<file path="config.mk">
export PLATFORM = ihp-sg13g2
export DESIGN_NAME = seq_divider
export DESIGN_NICKNAME = d
export VERILOG_FILES = /design/src/rtl/seq_divider.sv
export SDC_FILE = /design/constraint.sdc
export NUM_CORES = 1
export LEC_CHECK = 0
export BUFFER_PORTS_ARGS = -buffer_cell sg13g2_buf_4
export CAP_MARGIN = 20
export CORE_ASPECT_RATIO = 0.75
export CORE_UTILIZATION = 42
export CTS_CLUSTER_SIZE = 4
export DETAILED_ROUTE_END_ITERATION = 7
export SLEW_MARGIN = 20
export SYNTH_ARGS = -nofsm -noshare
export SYNTH_HDL_FRONTEND = slang
export SYNTH_SLANG_ARGS = --single-unit
</file>
<file path="constraint.sdc">
create_clock -name clk -period 2.3 [get_ports clk]
set_input_delay 0.115 -clock clk [delete_from_list [all_inputs] [get_ports clk]]
set_output_delay 0.115 -clock clk [all_outputs]
set_load 0.05 [all_outputs]
</file>
<file path="src/rtl/seq_divider.sv">
// seq_divider: iterative unsigned divider (radix-2 restoring, one quotient
// bit per cycle). Operands arrive on a valid/ready input handshake and the
// result is held on a valid/ready output until the consumer takes it.
//
// Handshake: a transfer happens on a rising clk edge where valid && ready are
// both high. A producer holds its data stable while valid && !ready. in_ready
// is a pure decode of the state register, so it has no combinational
// dependency on in_valid.
module seq_divider #(
    parameter int DIVIDEND_W = 16,
    parameter int DIVISOR_W  = 8
) (
    input  logic                  clk,
    input  logic                  reset,
    input  logic                  in_valid,
    output logic                  in_ready,
    input  logic [DIVIDEND_W-1:0] dividend,
    input  logic [DIVISOR_W-1:0]  divisor,
    output logic                  out_valid,
    input  logic                  out_ready,
    output logic [DIVIDEND_W-1:0] quotient,
    output logic [DIVISOR_W-1:0]  remainder,
    output logic                  div_by_zero
);

    localparam int CNT_W = (DIVIDEND_W > 1) ? $clog2(DIVIDEND_W) : 1;

    localparam logic [1:0] IDLE = 2'd0;
    localparam logic [1:0] CALC = 2'd1;
    localparam logic [1:0] DONE = 2'd2;

    logic [1:0]            state_q,       state_d;
    logic [DIVISOR_W-1:0]  divisor_q,     divisor_d;
    logic [DIVIDEND_W-1:0] dividend_sh_q, dividend_sh_d;
    logic [DIVISOR_W:0]    pr_q,          pr_d;
    logic [DIVIDEND_W-1:0] quo_sh_q,      quo_sh_d;
    logic [CNT_W-1:0]      cnt_q,         cnt_d;
    logic [DIVIDEND_W-1:0] quotient_q,    quotient_d;
    logic [DIVISOR_W-1:0]  remainder_q,   remainder_d;
    logic                  dbz_q,         dbz_d;
    logic                  out_valid_q,   out_valid_d;

    logic [DIVISOR_W:0]    pr_shift;
    logic [DIVISOR_W:0]    pr_next;
    logic                  quo_bit;
    logic [DIVIDEND_W-1:0] quo_next;

    // One restoring step: shift in the next dividend bit, subtract if it fits.
    // The stored partial remainder is always < divisor, so its top bit is zero;
    // it is still folded into the compare so the step stays arithmetically
    // exact for any value held in pr_q.
    always_comb begin
        pr_shift = {pr_q[DIVISOR_W-1:0], dividend_sh_q[DIVIDEND_W-1]};
        quo_bit  = pr_q[DIVISOR_W] | (pr_shift >= {1'b0, divisor_q});
        pr_next  = quo_bit ? (pr_shift - {1'b0, divisor_q}) : pr_shift;
        quo_next = {quo_sh_q[DIVIDEND_W-2:0], quo_bit};
    end

    // Next-state and datapath update for IDLE -> CALC -> DONE -> IDLE.
    always_comb begin
        state_d       = state_q;
        divisor_d     = divisor_q;
        dividend_sh_d = dividend_sh_q;
        pr_d          = pr_q;
        quo_sh_d      = quo_sh_q;
        cnt_d         = cnt_q;
        quotient_d    = quotient_q;
        remainder_d   = remainder_q;
        dbz_d         = dbz_q;
        out_valid_d   = out_valid_q;

        case (state_q)
            IDLE: begin
                if (in_valid) begin
                    divisor_d     = divisor;
                    dividend_sh_d = dividend;
                    pr_d          = '0;
                    quo_sh_d      = '0;
                    cnt_d         = CNT_W'(DIVIDEND_W - 1);
                    if (divisor != '0) begin
                        state_d = CALC;
                    end else begin
                        // Zero divisor skips the iteration entirely.
                        state_d     = DONE;
                        quotient_d  = '1;
                        remainder_d = dividend[DIVISOR_W-1:0];
                        dbz_d       = 1'b1;
                        out_valid_d = 1'b1;
                    end
                end
            end
            CALC: begin
                pr_d          = pr_next;
                quo_sh_d      = quo_next;
                dividend_sh_d = {dividend_sh_q[DIVIDEND_W-2:0], 1'b0};
                cnt_d         = cnt_q - CNT_W'(1);
                if (cnt_q == '0) begin
                    state_d     = DONE;
                    quotient_d  = quo_next;
                    remainder_d = pr_next[DIVISOR_W-1:0];
                    dbz_d       = 1'b0;
                    out_valid_d = 1'b1;
                end
            end
            DONE: begin
                if (out_ready) begin
                    state_d     = IDLE;
                    out_valid_d = 1'b0;
                end
            end
            default: begin
                state_d = IDLE;
            end
        endcase
    end

    // State and datapath registers; synchronous reset has priority.
    always_ff @(posedge clk) begin
        if (reset) begin
            state_q       <= IDLE;
            divisor_q     <= '0;
            dividend_sh_q <= '0;
            pr_q          <= '0;
            quo_sh_q      <= '0;
            cnt_q         <= '0;
            quotient_q    <= '0;
            remainder_q   <= '0;
            dbz_q         <= 1'b0;
            out_valid_q   <= 1'b0;
        end else begin
            state_q       <= state_d;
            divisor_q     <= divisor_d;
            dividend_sh_q <= dividend_sh_d;
            pr_q          <= pr_d;
            quo_sh_q      <= quo_sh_d;
            cnt_q         <= cnt_d;
            quotient_q    <= quotient_d;
            remainder_q   <= remainder_d;
            dbz_q         <= dbz_d;
            out_valid_q   <= out_valid_d;
        end
    end

    assign in_ready    = (state_q == IDLE);
    assign out_valid   = out_valid_q;
    assign quotient    = quotient_q;
    assign remainder   = remainder_q;
    assign div_by_zero = dbz_q;

endmodule
</file>
# Word-level counts from Yosys, hierarchy flattened
# Index checks and enable logic that the tools add are counted.
[word_totals]
ff_bits = 80
output_inout_bits = 27
wordCells = 59
[classes]
add_sub_neg = 2
order_cmp = 1
n_eq_ne = 6
muxes = 29
bitwise = 1
reduce_logical = 10
[ops]
columns = ["cell", "n"]
rows = [
  ["2-to-1 mux 16 bit", 4],
  ["case mux 16 bit (2 select lines)", 2],
  ["case mux 15 bit (2 select lines)", 1],
  ["2-to-1 mux 8 bit", 3],
  ["2-to-1 mux 9 bit", 2],
  ["case mux 9 bit (2 select lines)", 1],
  ["case mux 8 bit (2 select lines)", 1],
  ["2-to-1 mux 15 bit", 1],
  [">= comparator 9 x 8 -> 1 bit", 1],
  ["subtractor 9 x 8 -> 9 bit", 1],
  ["2-to-1 mux 2 bit", 4],
  ["inequality test 2 bit (second input constant)", 4],
  ["case mux 4 bit (2 select lines)", 1],
  ["nonzero test 8 bit", 1],
  ["case mux 2 bit (3 select lines)", 1],
  ["2-to-1 mux 1 bit", 5],
  ["AND reduction 5 bit", 1],
  ["zero test 4 bit", 1],
  ["2-to-1 mux 4 bit", 1],
  ["AND reduction 2 bit", 2],
  ["AND reduction 4 bit", 1],
  ["subtractor 4 x 1 -> 4 bit (second input constant)", 1],
  ["case mux 1 bit (3 select lines)", 1],
  ["AND reduction 3 bit", 1],
  ["7 further kinds", 7],
]

# Depth between registers and ports, before layout
# Gate-level depths: netlist of the first run.
[logic_depth]
ltp_word = 5
ltp_mapped = 11
ltp_nobuf = 8

# Worst setup path before layout of the first run
# Ideal clock, no wire load.
[synth_path]
path_kind = "reg-to-reg"
start = "reg pr_q[1]"
end = "reg remainder_q[7], in the netlist remainder[7]"
arrival_time_ns = 1.278
required_ns = 2.172
path_slack_ns = 0.894
stages_incl_launch_ff = 11
path_cell_list = "dfrbpq_1 > buf_8 > or2_1 > a221oi_1 > or4_1 > a221oi_1 > buf_4 > nand2b_1 > mux2_1 > xor2_1 > o21ai_1"
[synth_via]
elab_chain_cells = 5
elab_cells_between_ends = 6
[synth_rtl]
columns = ["element", "line_no", "rtl"]
rows = [
  ["from (decl)", "35", "logic [DIVISOR_W:0] pr_q, pr_d;"],
  ["from (signal assigned)", "134", "pr_q <= pr_d;"],
  [">= comparator 9 x 8 -> 1 bit", "54", "quo_bit = pr_q[DIVISOR_W] | (pr_shift >= {1'b0, divisor_q});"],
  ["bitwise OR 1 bit", "54", ""],
  ["2-to-1 mux 9 bit *", "55", "pr_next = quo_bit ? (pr_shift - {1'b0, divisor_q}) : pr_shift;"],
  ["2-to-1 mux 8 bit *", "97", "if (cnt_q == '0) begin"],
  ["case mux 8 bit (2 select lines) *", "72", "case (state_q)"],
  ["to (signal assigned)", "138", "remainder_q <= remainder_d;"],
  ["to (decl)", "39", "logic [DIVISOR_W-1:0] remainder_q, remainder_d;"],
]
# Mark *: on every way between the ends. The rest lies on a longest branch, timed or not. The select of a mux whose other input is x is not followed.
# A chain may end at the register's enable or synchronous reset.

# Final worst setup path of the first run
[layout_path]
start = "reg pr_q[5]"
end = "reg remainder_q[7], in the netlist remainder[7]"
# The elaborated chain is that of the path after synthesis.

==> metrics, run 1 <==
syn avg cell area 15.6 um2; antenna cells 0; area delta synth->final 27.4%; port bufs 54; total congestion overflow 0; Site Rows 30; crit path DAT between 1.5 and 2 ns; CP endpoint kind flip-flop; post_cts resized 0; number of max-cap violations 0; Vias ~3,800; xor-xnor portion of the synthesized cell area around 1.9%; first-pass GRT wire length 24,600 um; CP startpoint kind flip-flop; Leak around 550 nW; initial core utilization between 40% and 50%; Num CTS Buffers 17; final setup fails 0; Core Region around 18,000 um2; post-placement setup slack ~0.60 ns; placed instance count 630; gr usage total around 7%; status finished with violations; Clock Latency Late Sink between 0.2 and 0.3 ns; TritonRoute pass-1 iters 4; final cell count without fillers around 660; Peak VDD IR 7.99 mV; HPWL after DPL ~12,000 um; post-synthesis mux area share less than 1%; crit path kind reg -> reg; routed wire length 15,100 um; vias in the first global route ~3,800; Max Root-Sink Buffers 2; Worst-path clk slew 0.03 ns; PwrDens 413 nW/um2; max-fanout violation count 1; Ys Warns 1; worst setup margin 0.563 ns; n_taps 0; Slew HR between 80% and 90%; Clock Skew between 0.005 and 0.006 ns; compound-gate portion of the synthesized area around 15%; initial antenna violation count 0; Max Clock Freq about 580 MHz; total power between 0.004 and 0.005 W; Tcrit/Tclk final between 70% and 80%; number of fill cells about 1,000; Setup TNS 0 ns; nets@finish 686; die width around 190 um; Seq cells post-synth 80; H-tree depth 4; failing checks fanout limit; Slew Viols, Final 0; Post-Syn Area between 7000 and 8000 um2; simple-gate share of the synthesized area between 20% and 30%; largest net degree at the start of global routing 17; vias per cell 5.72; routability cong. ~0.46; Seq/Total Area, Yosys between 50% and 60%; I/O pins between 50 and 60; CTS sink cnt 80; die height approximately 150 um; ANT nets after route 0; Critical Path RT approximately 2.5 ns; Yosys cell types 33; Slew @ Worst Pin approximately 0.4 ns; minimum clock period after layout 1.74 ns; Hold Crit Class in -> reg; Clock Tree Root buf_8; worst-path maximum fanout 8; Post-Syn Instances just under 500; DRT iter0 DRCs 195; drt drc 0; RSZ-0062 raised after global routing false; CTS tree done; share of layout cells above drive strength 1 12.3%; routed len/inst between 20 and 25 um; main combinational cell family by area after synthesis simple AND/OR/NAND/NOR gates; die area about 29,000 um2; Hold Vio Cnt, Final 0
area by class of cell:
class                           count  area, um2  area share (%)
Clock buffer                       17        749            7.60
Inverter                           10       54.4           0.552
Multi-Input combinational cell    365       3330            33.7
Sequential cell                    80       3920            39.7
Tie cell                           80        581            5.89
Timing Repair Buffer              104       1230            12.5
critical path: stages (launching register included):
cell and delay (ns):
dfrbpq_1 0.18, buf_1 0.15, nor2b_1 0.22, nor4_2 0.11, and3_1 0.11, a221oi_1 0.21, buf_1 0.21, nand2b_1 0.09
mux2_1 0.13, xor2_1 0.11, o21ai_1 0.10
cell usage after synthesis:
master / n / area (um2)
inv_1: 10 / 54.4
dfrbpq_1: 80 / 3920
and2_1: 13 / 118
buf_8: 5 / 118
and4_1: 1 / 14.5
a21o_2: 1 / 14.5
buf_4: 6 / 87.1
nand3b_1: 2 / 25.4
nor4_2: 2 / 43.5
nand2b_1: 10 / 90.7
nor2b_2: 3 / 38.1
tiehi: 1 / 7.26
nor2b_1: 10 / 90.7
or4_1: 3 / 43.5
nand2b_2: 2 / 29.0
xnor2_1: 8 / 116
a21oi_1: 55 / 499
and3_1: 2 / 25.4
nand3_1: 7 / 63.5
nor2_1: 70 / 508
a21o_1: 6 / 76.2
nand4_1: 2 / 21.8
nor3_1: 36 / 327
xor2_1: 2 / 29.0
or2_1: 3 / 27.2
nor4_1: 1 / 10.9
buf_1: 24 / 174
nand2_1: 71 / 515
mux2_1: 3 / 54.4
a22oi_1: 17 / 184
o21ai_1: 27 / 245
a221oi_1: 8 / 116
buf_2: 6 / 54.4
power breakdown:
| group | switching [W] | internal [W] | total (W) |
|---|---|---|---|
| clock | 0.000440 | 0.00104 | 0.00148 |
| combinational | 0.000328 | 0.000210 | 0.000539 |
| sequential | 0.0000492 | 0.00201 | 0.00206 |
| total | 0.000817 | 0.00326 | 0.00408 |
logic make-up (layout without fill, tap and decap cells):
logic type	after synthesis	after routing
other	1	80
AND/OR/NAND/NOR	238	238
AO/OA/AOI/OAI	114	114
flip-flops	80	80
XOR/XNOR	10	10
multiplexers	3	3
buffers and inverters	51	131
cell usage in the layout (no fill, tap or decap), types with 13 or more instances in the layout:
cell type | synthesis | final
a21oi_1 | 55 | 55
a22oi_1 | 17 | 17
and2_1 | 13 | 13
buf_1 | 24 | 39
buf_16 | 0 | 16
buf_4 | 6 | 54
dfrbpq_1 | 80 | 80
nand2_1 | 71 | 71
nor2_1 | 70 | 70
nor3_1 | 36 | 36
o21ai_1 | 27 | 27
tiehi | 1 | 80
what timing repair did:
item | CTS | global route
hold endpoints to repair | 10 | 0
setup buffers | 0 | 0
hold buffers | 9 | 0
metrics by stage:
| stage | cell area (um2) | hold WS, ns | utilization (%) |
|---|---|---|---|
| final | 9860 | 0.0371 | 55.6 |
| after global routing | 9860 | 0.0286 | 55.6 |
| after CTS | 9860 | 0.0232 | 55.6 |
| after detailed placement | 8970 | 0.285 | 50.5 |
| after global placement | 8970 | 0.280 | 50.5 |
| after floorplan | 8320 | 0.221 | - |
worst paths after layout:
check / startpoint / to / slack, ns / cells after the start
min: dividend[0] / dividend_sh_q[0] / 0.04 / 3
max: pr_q[5] / remainder[7] / 0.56 / 10
max reg2reg: pr_q[5] / remainder[7] / 0.56 / 10
min reg2reg: pr_q[5] / pr_q[5] / 0.30 / 2
per-layer routing:
layer	up-vias	GRT usage (%)	wire length, um
Metal2	1695	17.4	7970
Metal5	-	0	0
Metal1	1988	-	-
Metal4	0	0	340
Metal3	72	11.8	6810
flip-flops by register name (all words and copies together), names as in the netlist:
register and flops:
quotient 16, cnt_q 4, state_q 2, dividend_sh_q 16
pr_q 9, out_valid 1, remainder 8, div_by_zero 1
divisor_q 8, quo_sh_q 15
Power figures use the tool's default switching activity.
==> inputs of run 2 (changes only) <==
Clock period 2.3 ns to 1.49 ns, I/O delays scaled along.
==> run 2 against run 1 <==
Effect of this change:
- combinational power is 71% higher
- sequential power is 54% higher
- critical endpoint is now pr_q[7]
- the run still ends with fanout limit unresolved
- wire length is 4.7% higher
- power is 57% higher
- sequential cell count stayed put
- register-to-register slack worse by 0.55 ns
- hold slack worse by 0.00062 ns
==> metrics, run 2 (synthesized netlist as in run 1, its figures left out) <==
Worst-path clk slew 0.03 ns (about the same); routed wire length 15,800 um (+4.7%); routed len/inst 22.6 um (-1.9%); drt drc 0 (unchanged); Critical Path RT 1.66 ns (-0.80 ns); Vias 3,846 (+2.4%); Slew HR 89.3% (+5.5 points); Max Root-Sink Buffers 2 (unchanged); HPWL after DPL 12,200 um (+2.7%); area delta synth->final 33.3%; share of layout cells above drive strength 1 14.7% (+2.4 points); max-fanout violation count 1 (unchanged); die area 29,300 um2 (unchanged); CP startpoint kind flip-flop; PwrDens 619 nW/um2 (+50%); final setup fails 0 (unchanged); total congestion overflow 0 (unchanged); minimum clock period after layout 1.48 ns (-0.261 ns); WHS 0.0365 ns (-0.000616 ns); n_taps 0 (unchanged); crit-path most repeated cell o21ai_1; H-tree depth 4 (unchanged); CTS tree done; Hold Crit Class in -> reg; Slew Viols, Final 0 (unchanged); vias in the first global route 4,061 (+6.1%); total power 0.00639 W (+57%); die height 153 um (unchanged); Hold Vio Cnt, Final 0 (unchanged); Critical-path top delay cell dfrbpq_2; Num CTS Buffers 17 (unchanged); Tcrit/Tclk final 99.1% (+24 points); nets@finish 730 (+6.4%); port bufs 54 (unchanged); crit path DAT 1.64 ns (-0.26 ns); worst path cell trace nand2b_2 > a221oi_1 > buf_1 > nor4_2 > o21ai_1 > a22oi_1 > mux2_1 > xor2_1 > o21ai_1; die width 192 um (unchanged); first-pass GRT wire length 25,700 um (+4.4%); number of max-cap violations 0 (unchanged); most frequent cells in the layout 80 x tiehi, 76 x dfrbpq_1, 71 x nand2_1, 69 x nor2_1, 68 x buf_1; antenna cells 0 (unchanged); failing checks fanout limit; Clock Skew 0.00671 ns (+0.00107 ns); routability cong. 0.467 (+1.6%); CTS sink cnt 80 (unchanged); Leak 524 nW (-5.2%); initial antenna violation count 0 (unchanged); TritonRoute pass-1 iters 4 (unchanged); Peak VDD IR 8.45 mV (+5.8%); Slew @ Worst Pin 0.269 ns (-0.138 ns); CP max stage delay 0.20 ns (-0.02 ns); Clock Latency Late Sink 0.30 ns (about the same); Max Clock Freq 677 MHz (+18%); DRT iter0 DRCs 195 (unchanged); largest net degree at the start of global routing 17 (unchanged); status finished with violations; vias per cell 5.49 (-4.0%); commonest non-fill, non-tap cell in the layout tiehi; CP endpoint kind flip-flop; worst-path maximum fanout 4 (-4); RSZ-0062 raised after global routing true; initial core utilization 43.6% (unchanged); ANT nets after route 0 (unchanged); I/O pins 55 (unchanged); crit path kind reg -> reg; gr usage total 7.50% (+0.35 points); Core Region 17,700 um2 (unchanged); Site Rows 30 (unchanged); Clock Tree Root buf_8
==> run 2: cell types whose count changed in the layout (fill, tap and decap cells not counted), sizes merged <==
cell,before,now
buf,112,153
dlygate4sd3,9,12
==> run 2: per-layer routing <==
layer	wire length, um	global-route usage, %	part of all wire (%)	vias up
Metal4	362	0	2.3	2
Metal3	7130	12.6	45	65
Metal2	8330	17.9	53	1699
Metal1	-	-	-	2080
Metal5	7	0	0.044	-
==> run 2: power by group <==
part	switching [W]	internal, W
combinational	0.000537	0.000383
sequential	0.0000663	0.00310
clock	0.000692	0.00160
==> run 2: area by class of cell <==
type	count	area [um2]
fill	985	7430
timing repair buffer	148	1650
inverter	10	56.2
tie	80	581
sequential	80	3930
multi-input combinational	365	3360
clock buffer	17	749
==> run 2: per-stage QoR <==
stage / setup WS (ns) / cell area (um2) / util, % / TNS, ns / cells
finish: 0.0138 / 10300 / 58.1 / 0 / 700
floorplan: 0.0845 / 8320 / - / 0 / 576
global route: -0.0492 / 10300 / 58.1 / -0.235 / 700
global placement: 0.0532 / 9240 / 52.0 / 0 / 660
detailed placement: -0.0223 / 9240 / 52.1 / -0.0561 / 661
CTS: 0.00358 / 10200 / 57.5 / 0 / 692
==> run 2: critical path: cells and delay by family (launching register included) <==
kind	cells	cell delay (ns)
DFF	1	0.20
and+or+nand+nor	2	0.31
AOI/OAI and AO/OA	4	0.43
xor gates and xnor gates	1	0.12
buffers and inverters	1	0.10
muxes	1	0.20
==> run 2: worst paths after layout <==
check                                          to  cells past startpoint  slack [ns]             start
worst max-delay path                      pr_q[7]                      9        0.01           pr_q[0]
worst min-delay path            dividend_sh_q[11]                      5        0.04      dividend[11]
worst max register to register            pr_q[7]                      9        0.01           pr_q[0]
worst min register to register   dividend_sh_q[2]                      2        0.30  dividend_sh_q[2]
==> run 2: repair_timing <==
action / 4_1_cts / 5_1_grt
setup buffers: 3 / 9
hold buffers: 12 / 0
endpoints found under the setup margin: 8 / 33
cloned: 0 / 0
hold endpoints to repair: 11 / 0
resized for setup: 0 / 12
pin swaps: 1 / 10
==> inputs of run 3 (changes only) <==
Settings changed: SETUP_SLACK_MARGIN from default to 0.2.
==> run 3 against run 2 <==
Effect of this change:
- the run still ends with fanout limit unresolved
- final area is 3.0% higher
- core utilization is 1.8 points higher
- non-clock buffer count is 8 higher
- global-route usage hardly changed
- critical path depth is 1 lower
- sequential power hardly changed
- sequential cell count stayed put
- setup slack better by 0.032 ns
- clock-buffer cell count stayed put
- die area stayed put
- cell count is 1.1% higher
- largest power group unchanged
==> metrics, run 3 (synthesized netlist as in run 1, its figures left out) <==
P_int 0.00515 W (+1.1%); drt drc 0 (unchanged); largest net degree at the start of global routing 17 (unchanged); WL Metal2 8650 um (+3.8%); Clock Skew 0.00578 ns (-0.000936 ns); DRT iter0 DRCs 245 (+26%); Slew @ Worst Pin 0.211 ns (-0.0586 ns); H-tree depth 4 (unchanged); area delta synth->final 37.3%; crit path DAT 1.59 ns (-0.05 ns); n_taps 0 (unchanged); worst path cell trace nand2b_2 > a221oi_1 > or4_1 > a21o_2 > a21oi_2 > mux2_1 > and2_1 > a221oi_1; Hold Crit Class in -> reg; Multi-input gate area 3510 um2 (+4.5%); crit path kind reg -> reg; share of layout cells above drive strength 1 20.2% (+5.5 points); cell family with most CP delay compound AO/OA/AOI/OAI gates; max-fanout violation count 1 (unchanged); Combinational Power Share 15.4% (+1.0 points); Slew HR 91.6% (+2.3 points); Vias 3,909 (+1.6%); switch share 20.5% (+0.25 points); ANT nets after route 0 (unchanged); Layout Utilization 59.9% (+1.8 points); final cell count without fillers 708 (+1.1%); HPWL after DPL 12,200 um (about the same); routability cong. 0.464 (-0.66%); first-pass GRT wire length 25,600 um (-0.28%); initial core utilization 43.6% (unchanged); most frequent cells in the layout 80 x tiehi, 72 x dfrbpq_1, 70 x nor2_1, 66 x buf_1, 65 x nand2_1; Seq pwr share 49.0% (-0.6 points); port bufs 54 (unchanged); Num CTS Buffers 17 (unchanged); CP startpoint kind flip-flop; placed instance count 658 (-0.45%); CP max stage delay 0.25 ns (+0.05 ns); CTS sink cnt 80 (unchanged); number of fill cells 933 (-5.3%); Clock power frac 35.6% (-0.4 points); number of max-cap violations 0 (unchanged); Clock Tree Root buf_8; CTS tree done; Core Region 17,700 um2 (unchanged); minimum clock period after layout 1.44 ns (-0.0316 ns); die height 153 um (unchanged); Clock Latency Late Sink 0.30 ns (about the same); worst-path maximum fanout 4 (unchanged); antenna cells 0 (unchanged); nets@finish 738 (+1.1%); Max Clock Freq 692 MHz (+2.2%); initial antenna violation count 0 (unchanged); RSZ-0062 raised after global routing true; PwrDens 609 nW/um2 (-1.5%); Max Root-Sink Buffers 2 (unchanged); Metal4 wire length 232 um (-36%); failing checks fanout limit; I/O pins 55 (unchanged); CP endpoint kind flip-flop; P_sw 0.00133 W (+2.7%); FF+latch area 3930 um2 (+0.18%); Critical-path top delay cell or4_1; Slew Viols, Final 0 (unchanged); die width 192 um (unchanged); Peak VDD IR 9.71 mV (+15%); vias in the first global route 4,068 (+0.17%); gr usage total 7.52% (+0.017 points); Hold Vio Cnt, Final 0 (unchanged); Worst-path clk slew 0.03 ns (about the same); die area 29,300 um2 (unchanged); Leak 518 nW (-1.1%); vias per cell 5.52 (+0.49%); TritonRoute pass-1 iters 5 (+1); routed wire length 16,000 um (+0.75%); total congestion overflow 0 (unchanged); Critical Path RT 1.63 ns (-0.03 ns); commonest non-fill, non-tap cell in the layout tiehi; routed len/inst 22.5 um (-0.39%); Site Rows 30 (unchanged); final setup fails 0 (unchanged); Metal3 Routed Length 7040 um (-1.2%); crit-path most repeated cell a221oi_1; status finished with violations; worst path buffer plus inverter count 0 (-1); Tcrit/Tclk final 97.0% (-2.1 points)
run 3: changes by cell type in the layout (fill, tap and decap cells not counted), moves of 5 or more:
cell	delta
nor3_1	-14
buf_8	+5
nor3_2	+14
nand2_2	+6
nand2_1	-6
a21oi_1	-5
a21oi_2	+5
run 3: area by class of cell:
class,instances,share of cell area (%)
flip-flops and latches,80,37.0
multi-input cells,365,33.0
repair buffers,156,17.0
clock buffers,17,7.05
tie cells,80,5.46
inverters,10,0.529
run 3: metal layers:
metal   vias up  share of wire [%]  track usage [%]
Metal1     2094                  -                -
Metal2     1760                 54             18.6
Metal5        -               0.14                0
Metal3       52                 44             12.1
Metal4        3                1.5                0
run 3: worst reg2reg max path: stages (launching register included):
cell and delay, ns:
dfrbpq_2 0.19, nand2b_2 0.09, a221oi_1 0.10, or4_1 0.25
a21o_2 0.17, a21oi_2 0.07, mux2_1 0.17, and2_1 0.09
a221oi_1 0.17
run 3: power groups by stage:
stage / clock [W] / combinational (W) / sequential, W
CTS: 0.00234 / 0.000947 / 0.00317
global placement: 0 / 0.000854 / 0.00319
floorplan: 0 / 0.000512 / 0.00326
global route: 0.00242 / 0.00109 / 0.00319
finish: 0.00231 / 0.000999 / 0.00318
detailed placement: 0 / 0.000868 / 0.00320
run 3: path summary, 6_finish.rpt:
check	startpoint	endpoint	slack (ns)	cells past startpoint
worst min register to register	dividend_sh_q[8]	dividend_sh_q[8]	0.30	2
worst max-delay path	pr_q[0]	remainder[6]	0.05	8
worst min-delay path	dividend[9]	dividend_sh_q[9]	0.02	5
worst max register to register	pr_q[0]	remainder[6]	0.05	8
run 3: through the flow:
step | cell area [um2] | worst slack, ns | hold slack [ns] | total power, W | setup TNS [ns]
after floorplan | 8320 | 0.117 | 0.180 | 0.00377 | 0
after global placement | 9240 | 0.0615 | 0.252 | 0.00404 | 0
after detailed placement | 9240 | -0.000391 | 0.253 | 0.00406 | -0.000391
after CTS | 10400 | 0.0617 | 0.0169 | 0.00646 | 0
after global routing | 10600 | -0.0419 | 0.0210 | 0.00670 | -0.0505
final | 10600 | 0.0454 | 0.0247 | 0.00648 | 0
run 3: what timing repair did:
| action | 4_1_cts | 5_1_grt |
|---|---|---|
| setup buffers | 16 | 5 |
| hold buffers | 12 | 0 |
| resized for setup | 21 | 38 |
| endpoints found under the hold margin | 14 | 0 |
| pin swaps | 19 | 18 |
| gates cloned | 0 | 0 |
| setup endpoints to repair | 41 | 53 |
